### src/rtl/fetch_pc_gen.sv
// Fetch program-counter generator: boot cycle, sequential stepping, prioritised
// trap/branch redirects, and a WFI halt state with a one-entry redirect buffer.
module fetch_pc_gen #(
  parameter int unsigned        width_p      = 32,
  parameter logic [width_p-1:0] reset_vec_p  = '0,
  parameter bit                 compressed_p = 1'b1
) (
  input  logic               clk_i,
  input  logic               rst_ni,
  input  logic               trap_valid_i,
  input  logic [width_p-1:0] trap_pc_i,
  input  logic               redirect_valid_i,
  input  logic [width_p-1:0] redirect_pc_i,
  input  logic               halt_i,
  input  logic               wake_i,
  input  logic               ready_i,
  input  logic               compressed_i,
  output logic [width_p-1:0] pc_o,
  output logic               valid_o,
  output logic               misalign_o
);

  typedef enum logic [1:0] {
    boot_s,
    run_s,
    halt_s
  } state_e;

  // Target bits that must be zero: bit 0 always, bit 1 too without 16-bit instructions.
  localparam logic [width_p-1:0] low_mask_c = compressed_p ? {{(width_p-1){1'b0}}, 1'b1}
                                                           : {{(width_p-2){1'b0}}, 2'b11};

  state_e             state_q;
  logic               pend_q;
  logic [width_p-1:0] pend_pc_q;
  logic               fire;
  logic [width_p-1:0] step;

  function automatic logic [width_p-1:0] align(input logic [width_p-1:0] t);
    return t & ~low_mask_c;
  endfunction

  function automatic logic misaligned(input logic [width_p-1:0] t);
    return |(t & low_mask_c);
  endfunction

  assign fire = valid_o & ready_i;
  assign step = (compressed_p && compressed_i) ? {{(width_p-3){1'b0}}, 3'd2}
                                               : {{(width_p-3){1'b0}}, 3'd4};

  // NOTE: every register here, including the pending buffer, uses non-blocking
  // assignments and is cleared by the async reset so no stale target survives a reset.
  always_ff @(posedge clk_i or negedge rst_ni) begin
    if (!rst_ni) begin
      state_q    <= boot_s;
      pc_o       <= reset_vec_p;
      valid_o    <= 1'b0;
      misalign_o <= 1'b0;
      pend_q     <= 1'b0;
      pend_pc_q  <= '0;
    end else begin
      misalign_o <= 1'b0;
      case (state_q)
        boot_s: begin
          state_q <= run_s;
          valid_o <= 1'b1;
        end

        run_s: begin
          if (trap_valid_i) begin
            pc_o       <= align(trap_pc_i);
            misalign_o <= misaligned(trap_pc_i);
          end else begin
            if (redirect_valid_i) begin
              pc_o       <= align(redirect_pc_i);
              misalign_o <= misaligned(redirect_pc_i);
            end else if (fire) begin
              pc_o <= pc_o + step;
            end
            if (halt_i) begin
              state_q <= halt_s;
              valid_o <= 1'b0;
            end
          end
        end

        halt_s: begin
          if (trap_valid_i) begin
            pc_o       <= align(trap_pc_i);
            misalign_o <= misaligned(trap_pc_i);
            pend_q     <= 1'b0;
            state_q    <= run_s;
            valid_o    <= 1'b1;
          end else if (wake_i) begin
            // A same-cycle redirect is newer than anything buffered.
            if (redirect_valid_i) begin
              pc_o       <= align(redirect_pc_i);
              misalign_o <= misaligned(redirect_pc_i);
            end else if (pend_q) begin
              pc_o       <= align(pend_pc_q);
              misalign_o <= misaligned(pend_pc_q);
            end
            pend_q  <= 1'b0;
            state_q <= run_s;
            valid_o <= 1'b1;
          end else if (redirect_valid_i) begin
            pend_q    <= 1'b1;
            pend_pc_q <= redirect_pc_i;
          end
        end

        default: begin
          state_q <= boot_s;
          valid_o <= 1'b0;
        end
      endcase
    end
  end

endmodule

### config.mk
export PLATFORM = ihp-sg13g2
export DESIGN_NAME = fetch_pc_gen
export DESIGN_NICKNAME = d
export VERILOG_FILES = /design/src/rtl/fetch_pc_gen.sv
export SDC_FILE = /design/constraint.sdc
export NUM_CORES = 1
export LEC_CHECK = 0
export BUFFER_PORTS_ARGS = -buffer_cell sg13g2_buf_2
export CAP_MARGIN = 0
export CORE_MARGIN = 22
export CORE_UTILIZATION = 45
export DETAILED_ROUTE_END_ITERATION = 12
export GPL_TIMING_DRIVEN = 0
export PLACE_DENSITY = 0.75
export SLEW_MARGIN = 5
export SYNTH_ARGS = -nofsm -noshare
export SYNTH_HDL_FRONTEND = slang
export SYNTH_SLANG_ARGS = --single-unit
### constraint.sdc
create_clock -name clk_i -period 1.8 [get_ports clk_i]
set_clock_uncertainty 0.2 [all_clocks]
set_input_delay 0.36 -clock clk_i [delete_from_list [all_inputs] [get_ports clk_i]]
set_output_delay 0.36 -clock clk_i [all_outputs]
set_load 0.02 [all_outputs]
==> impl_metrics.yaml, run 1 <==
sta:
  fin_ws_ns: 0.0656
  fanout_violations: 1
  drv_slew: 0
  slew-limit-headroom_pct: 87.8
  fin_crit_ns: 1.73
  tns_ns: 0
  min_period_over_period_pct: 96.4
  finalHoldViolCount: 0
  worst_pin_slew_ns: 0.306
  finalSetupViolations: 0
  max_freq_ghz: 0.577
  hold_ws_ns: 0.0155
route:
  wl_per_cell_um: 33.0
  routed_via_density: 6.82
  drt-initial-drc-count: 303
  drt_pass1_iterations: 5
  num_vias: 4783
  wl_um: 23200
  drtAntennaViolNets: 0
  drc: 0
die:
  start_util_pct: 45.6
  core_area_um2: 17600
  ios: 106
  rows: 35
  die_y_um: 177
  nWellTaps: 0
  fp.dieW_um: 177
  dieArea_um2: 31500
setup_path:
  rrSetupSlack_ns: 0.07
  reg2reg_to: "pc_o[29]"
  critPathKind: "flip-flop to flip-flop"
  crit_slowest_cell: "nor3_2"
  path_cells: "nand3_1 > or3_1 > buf_4 > buf_8 > buf_1 > nor3_2 > nand4_1 > a22oi_1"
  r2r-start: "pc_o[4]"
  reg2reg_depth: 8
  crit_path_end_kind: "flip-flop"
  cp.required_ns: 1.80
  cp_top_family: "simple AND/OR/NAND/NOR gates"
  critical_path_peak_fanout: 8
  critPathLaunchType: "flip-flop"
  timing.critical_path.buf_inv: 3
  max_stage_delay_ns: 0.25
  cp.arrival_ns: 1.74
pwr:
  switching_share_pct: 26.7
  p_leak_uw: 0.542
  p_comb_share_pct: 23.2
  max-vdd-ir-drop_mv: 8.08
  internal_power_uw: 3690
  clockPowerShare_pct: 23.0
  p_sw_uw: 1350
  pwr_density_cell_nw_per_um2: 510
  seqPwrFrac_pct: 53.8
hold_path:
  min_path_type: "primary input to flip-flop"
  min_from: "redirect_pc_i[5]"
  min_path_cells: 3
  hold_end: "pend_pc_q[5]"
synth:
  syn_area_per_cell_um2: 15.6
  synth_largest_area_cell: "dfrbpq_1"
  synth_warnings: 1
  syn-num-nets: 587
  synthMuxAreaShare_pct: 11.3
  synthTopCellsByArea: "dfrbpq_1 (41%), mux2_1 (11%), a221oi_1 (5.4%)"
  synth_xor_xnor_area_share_pct: 0
  ys_seq_elements: 67
  synth_top_flop_cell: "dfrbpq_1"
  yosysUniqueCellTypes: 33
  synthTopCellsByCount: "dfrbpq_1 (67), mux2_1 (50), nand2_1 (50), o21ai_1 (38)"
  yosysTopAreaCellShare_pct: 41.0
  yosysMostFrequentCell: "dfrbpq_1"
  synth_compound_area_share_pct: 16.6
  synthSimpleGateAreaFrac_pct: 23.7
  yosysSeqAreaShare_pct: 41.0
  netlist_area_um2: 8010
  synth_comb_area_leader: "simple AND/OR/NAND/NOR gates"
  synthCells: 515
job:
  cap_violations: 0
global_routing:
  antenna_found_initial: 0
  gr-usage-all-layers_pct: 9.94
  grt_max_degree: 17
  first_global_vias: 4749
  grt_pass1_wl_um: 34200
  overflow: 0
outcome:
  status: "finished, violations left"
  violations: "max-fanout violations"
placement:
  pre_cts_ws_ns: -0.357
  port_buffers: 103
  gp_congestion: 0.540
  hpwl_um: 18500
finish:
  areaGrowthSynthToFinish_pct: 23.3
  seq_area_um2: 3290
  multiInputGateArea_um2: 4140
  drive_gt1_share_pct: 23.5
  nNetsFinal: 762
  diodes: 0
  fillers: 978
cts:
  cts_tree: "done"
  cts_sinks: 67
  clk_path_buf_depth: 2
  clk_latency_ns: 0.33
  cts.htree.levels: 4
  root_buffer: "buf_4"
  cts_buffers: 17
  clkTransAtPathRegs_ns: 0.03
==> registers in the layout, summed over array words and instances (netlist names) <==
signal,cells
pend_pc_q,32
pc_o,31
state_q,2
misalign_o,1
pend_q,1
==> layout make-up <==
cell class / instances / share of cell area [%]
Buffer: 44 / 4.30
Clock buffer: 17 / 3.97
Clock inverter: 13 / 0.716
Inverter: 31 / 1.71
Multi-Input combinational cell: 372 / 41.9
Sequential cell: 67 / 33.3
Tie cell: 1 / 0.0735
Timing Repair Buffer: 156 / 14.0
==> metal layers <==
metal / vias to the layer above / global-route usage [%] / wire length, um
Metal1: 2290 / - / -
Metal2: 2238 / 24.1 / 11000
Metal3: 253 / 15.8 / 10500
Metal4: 2 / 0.917 / 1640
Metal5: - / 0 / 2
==> how the worst max path moves through the flow <==
stage / slack [ns] / endpoint / cells past startpoint / start
detailed placement: -0.36 / pc_o[3] / 10 / redirect_valid_i
global route: -0.007 / pc_o[25] / 8 / pc_o[4]
CTS: 0.02 / pc_o[30] / 8 / pc_o[8]
finish: 0.07 / pc_o[29] / 8 / pc_o[4]
global placement: 0.01 / pc_o[30] / 8 / compressed_i
floorplan: 0.31 / pc_o[30] / 7 / compressed_i
==> logic make-up (layout without fill, tap and decap cells) <==
group,after synthesis,in the layout
compound gates,118,118
buf+inv,75,261
flops,67,67
mux,50,50
other cells,1,1
simple gates,204,204
==> metrics by stage <==
step	total power, uW	utilization (%)	instances	cell area [um^2]
finish	5040	56.2	701	9880
global route	5230	56.2	701	9880
CTS	5010	55.7	696	9810
detailed placement	3860	52.7	662	9270
global placement	3770	50.9	618	8950
floorplan	3340	-	515	8010
==> worst reg2reg max path, stage delays in order, from the launching register on <==
cell and delay, ns:
dfrbpq_1 0.23, nand3_1 0.14, or3_1 0.18, buf_4 0.11, buf_8 0.08, buf_1 0.16, nor3_2 0.25, nand4_1 0.15
a22oi_1 0.11
==> power by group through the flow <==
stage	registers (uW)	logic (uW)	clock network [uW]
after floorplan	2770	571	0
after global placement	2700	1070	0
after detailed placement	2720	1140	0
after CTS	2700	1160	1160
after global routing	2740	1270	1220
final	2710	1170	1160
==> cell usage in the layout (no fill, tap or decap), types with 7 or more instances in the layout <==
master	netlist	final
nor2_1	24	24
nor4_1	8	7
a21o_1	18	18
nand3_1	14	14
nand2b_1	22	22
mux2_1	50	50
buf_8	3	19
nand3b_1	7	7
nor3_1	10	10
a22oi_1	16	16
buf_1	19	57
dfrbpq_1	67	65
a21oi_1	16	16
and2_1	11	11
inv_1	31	44
nor2b_1	8	8
nand2_1	50	50
o21ai_1	38	38
a221oi_1	30	30
buf_2	19	131
nand4_1	31	31
==> repair_timing <==
action,in CTS,in global routing
setup endpoints to repair,18,22
pin swaps,1,6
hold endpoints to repair,3,2
hold buffers,3,2
gates resized for setup,5,9
setup buffers,1,2
Note: power is estimated with default switching activity, not from simulation.
==> run 2: changes to the inputs <==
Settings changed: ABC_AREA from default to 1, PLACE_DENSITY 0.75 to 0.78.
==> impl_metrics.yaml, run 2 <==
die:
  start_util_pct: 45.9
  nWellTaps: 0
  fp.dieW_um: 171
  core_area_um2: 15700
  dieArea_um2: 29200
  ios: 106
  die_y_um: 171
  rows: 33
global_routing:
  use_metal3_pct: 15.5
  antenna_found_initial: 0
  use_metal2_pct: 23.5
  grt_pass1_wl_um: 30800
  overflow: 0
  grt_max_degree: 17
  gr-usage-all-layers_pct: 9.55
  busiest_layer: "Metal2"
  first_global_vias: 4427
  gr-usage-metal4_pct: 0.157
setup_path:
  path_cells: "inv_4 > nand2_2 > nand4_1 > nor3_2 > nand4_1 > buf_2 > nor3_2 > nand4_1 > buf_2 > nor3_2 > nand4_1 > nor3_2 > nand3_1 > buf_4 > buf_1 > nor3_2 > buf_1 > nor2_2 > o21ai_1 > nand2_1 > a22oi_1"
  crit_slowest_cell: "dfrbpq_2"
  cp_top_family: "simple AND/OR/NAND/NOR gates"
  path_common_cell: "nor3_2"
  critPathLaunchType: "flip-flop"
  cp.arrival_ns: 2.61
  critPathKind: "flip-flop to flip-flop"
  max_stage_delay_ns: 0.20
  rrSetupSlack_ns: -0.81
  critical_path_peak_fanout: 3
  timing.critical_path.buf_inv: 6
  cp.required_ns: 1.80
  crit_path_end_kind: "flip-flop"
route:
  wl_um: 20700
  wl_per_cell_um: 28.2
  dr_wl_metal3_um: 9500
  wl_metal2_um: 9820
  routed_via_density: 6.23
  drc: 0
  drt_pass1_iterations: 4
  num_vias: 4557
  drtAntennaViolNets: 0
  drt-initial-drc-count: 341
  wl_metal4_um: 1300
placement:
  gp_congestion: 0.551
  place_inst: 660
  port_buffers: 102
  hpwl_um: 15900
finish:
  largest_reg_flops: 32
  diodes: 0
  final_cell_mix: "buf_2 (113), inv_1 (87), nand2_1 (77), buf_1 (76), dfrbpq_1 (66)"
  nNetsFinal: 793
  top_register: "pend_pc_q"
  drive_gt1_share_pct: 23.4
  final_cells: 732
  layout_commonest_cell: "buf_2"
  fin_util_pct: 60.2
  areaGrowthSynthToFinish_pct: 31.2
  top_regs: "pend_pc_q x32, pc_o x31, state_q x2"
synth:
  synth_top_flop_cell: "dfrbpq_1"
  yosysMostFrequentCell: "nand2_1"
  synthCells: 520
  yosysTopAreaCellShare_pct: 45.4
  syn_area_per_cell_um2: 13.9
  synth_largest_area_cell: "dfrbpq_1"
  synthTopCellsByArea: "dfrbpq_1 (45%), nand2_1 (8.4%), o21ai_1 (6.6%)"
  yosysSeqAreaShare_pct: 45.4
  netlist_area_um2: 7230
  ys_seq_elements: 67
  syn-num-nets: 592
  synth_warnings: 1
  yosysUniqueCellTypes: 28
  synthTopCellsByCount: "nand2_1 (84), inv_1 (80), dfrbpq_1 (67), o21ai_1 (53), nand3_1 (43)"
sta:
  min_period_over_period_pct: 145
  finalSetupViolations: 19
  fanout_violations: 1
  fin_ws_ns: -0.808
  max_freq_ghz: 0.383
  grt_setup_unrepaired: "yes"
  slew-limit-headroom_pct: 86.1
  worst_pin_slew_ns: 0.349
  fin_crit_ns: 2.61
  finalHoldViolCount: 0
  drv_slew: 0
  hold_ws_ns: 0.0168
cts:
  cts_sinks: 67
  clk_path_buf_depth: 2
  clk_latency_ns: 0.34
  cts_tree: "done"
  clkTransAtPathRegs_ns: 0.03
  cts.htree.levels: 4
  root_buffer: "buf_4"
  cts_buffers: 17
pwr:
  p_leak_uw: 0.449
  pwr_density_cell_nw_per_um2: 674
  max-vdd-ir-drop_mv: 18.3
outcome:
  status: "finished, violations left"
  violations: "max-fanout violations, negative setup slack"
hold_path:
  min_path_type: "primary input to flip-flop"
job:
  cap_violations: 0
run 2: changes by cell type after synthesis, moves of 15 or more:
cell | before | now
o21ai_1 | 38 | 53
nand2_1 | 50 | 84
nand3_1 | 14 | 43
buf_2 | 19 | 4
mux2_1 | 50 | 12
nand4_1 | 31 | 5
inv_1 | 31 | 80
nand2b_1 | 22 | 5
run 2: worst paths after layout:
path,from,endpoint,cells past startpoint
max,pc_o[1],pc_o[30],21
min,redirect_pc_i[25],pend_pc_q[25],3
max reg2reg,pc_o[1],pc_o[30],21
min reg2reg,pend_pc_q[2],pend_pc_q[2],2
max in group asynchronous,rst_ni,pend_pc_q[22],4
min in group asynchronous,rst_ni,state_q[1],2
run 2: cell type report:
class                      instances  area, um^2
inverter                          81         457
buffer                            30         243
timing repair buffer             182        1730
sequential                        67        3280
fill                             858        6260
clock buffer                      17         392
multi-input combinational        341        3300
tie                                1        7.26
clock inverter                    13        70.8
run 2: report_power, final:
part	switching [uW]	total, uW	internal (uW)
Combinational	1240	2060	817
Sequential	285	3190	2900
Clock	454	1150	691
run 2: tightest hold or removal path, stage by stage:
cell and delay, ns:
buf_2 0.06, nor2_1 0.06, a21oi_1 0.03
run 2: per-stage QoR:
step	TNS (ns)	area (um^2)	worst slack, ns	power [uW]
after floorplan	-8.54	7240	-0.898	4320
after global placement	-18.15	8160	-1.46	4970
after detailed placement	-23.96	8440	-1.56	5110
after CTS	-10.71	9290	-0.810	6330
after global routing	-11.71	9490	-0.982	6700
final	-9.24	9490	-0.808	6390
run 2: repair_timing:
action                                  4_1_cts  5_1_grt
resized for setup                            19       24
hold buffers                                  5        7
endpoints found under the setup margin       29       28
endpoints found under the hold margin         5        7
pin swaps                                    12       22
setup buffers                                46       13
run 2: kinds of logic after synthesis:
logic type	after synthesis	share of synthesized area, %
simple gates	188	21.3
other cells	1	0.100
buf+inv	111	9.51
mux	12	3.01
flops	67	45.4
xor+xnor	3	0.602
compound gates	138	20.1
run 2: layer usage:
layer	part of all wire, %	vias to the layer above
Metal3	46	252
Metal4	6.3	8
Metal5	0.21	-
Metal1	-	2223
Metal2	48	2074
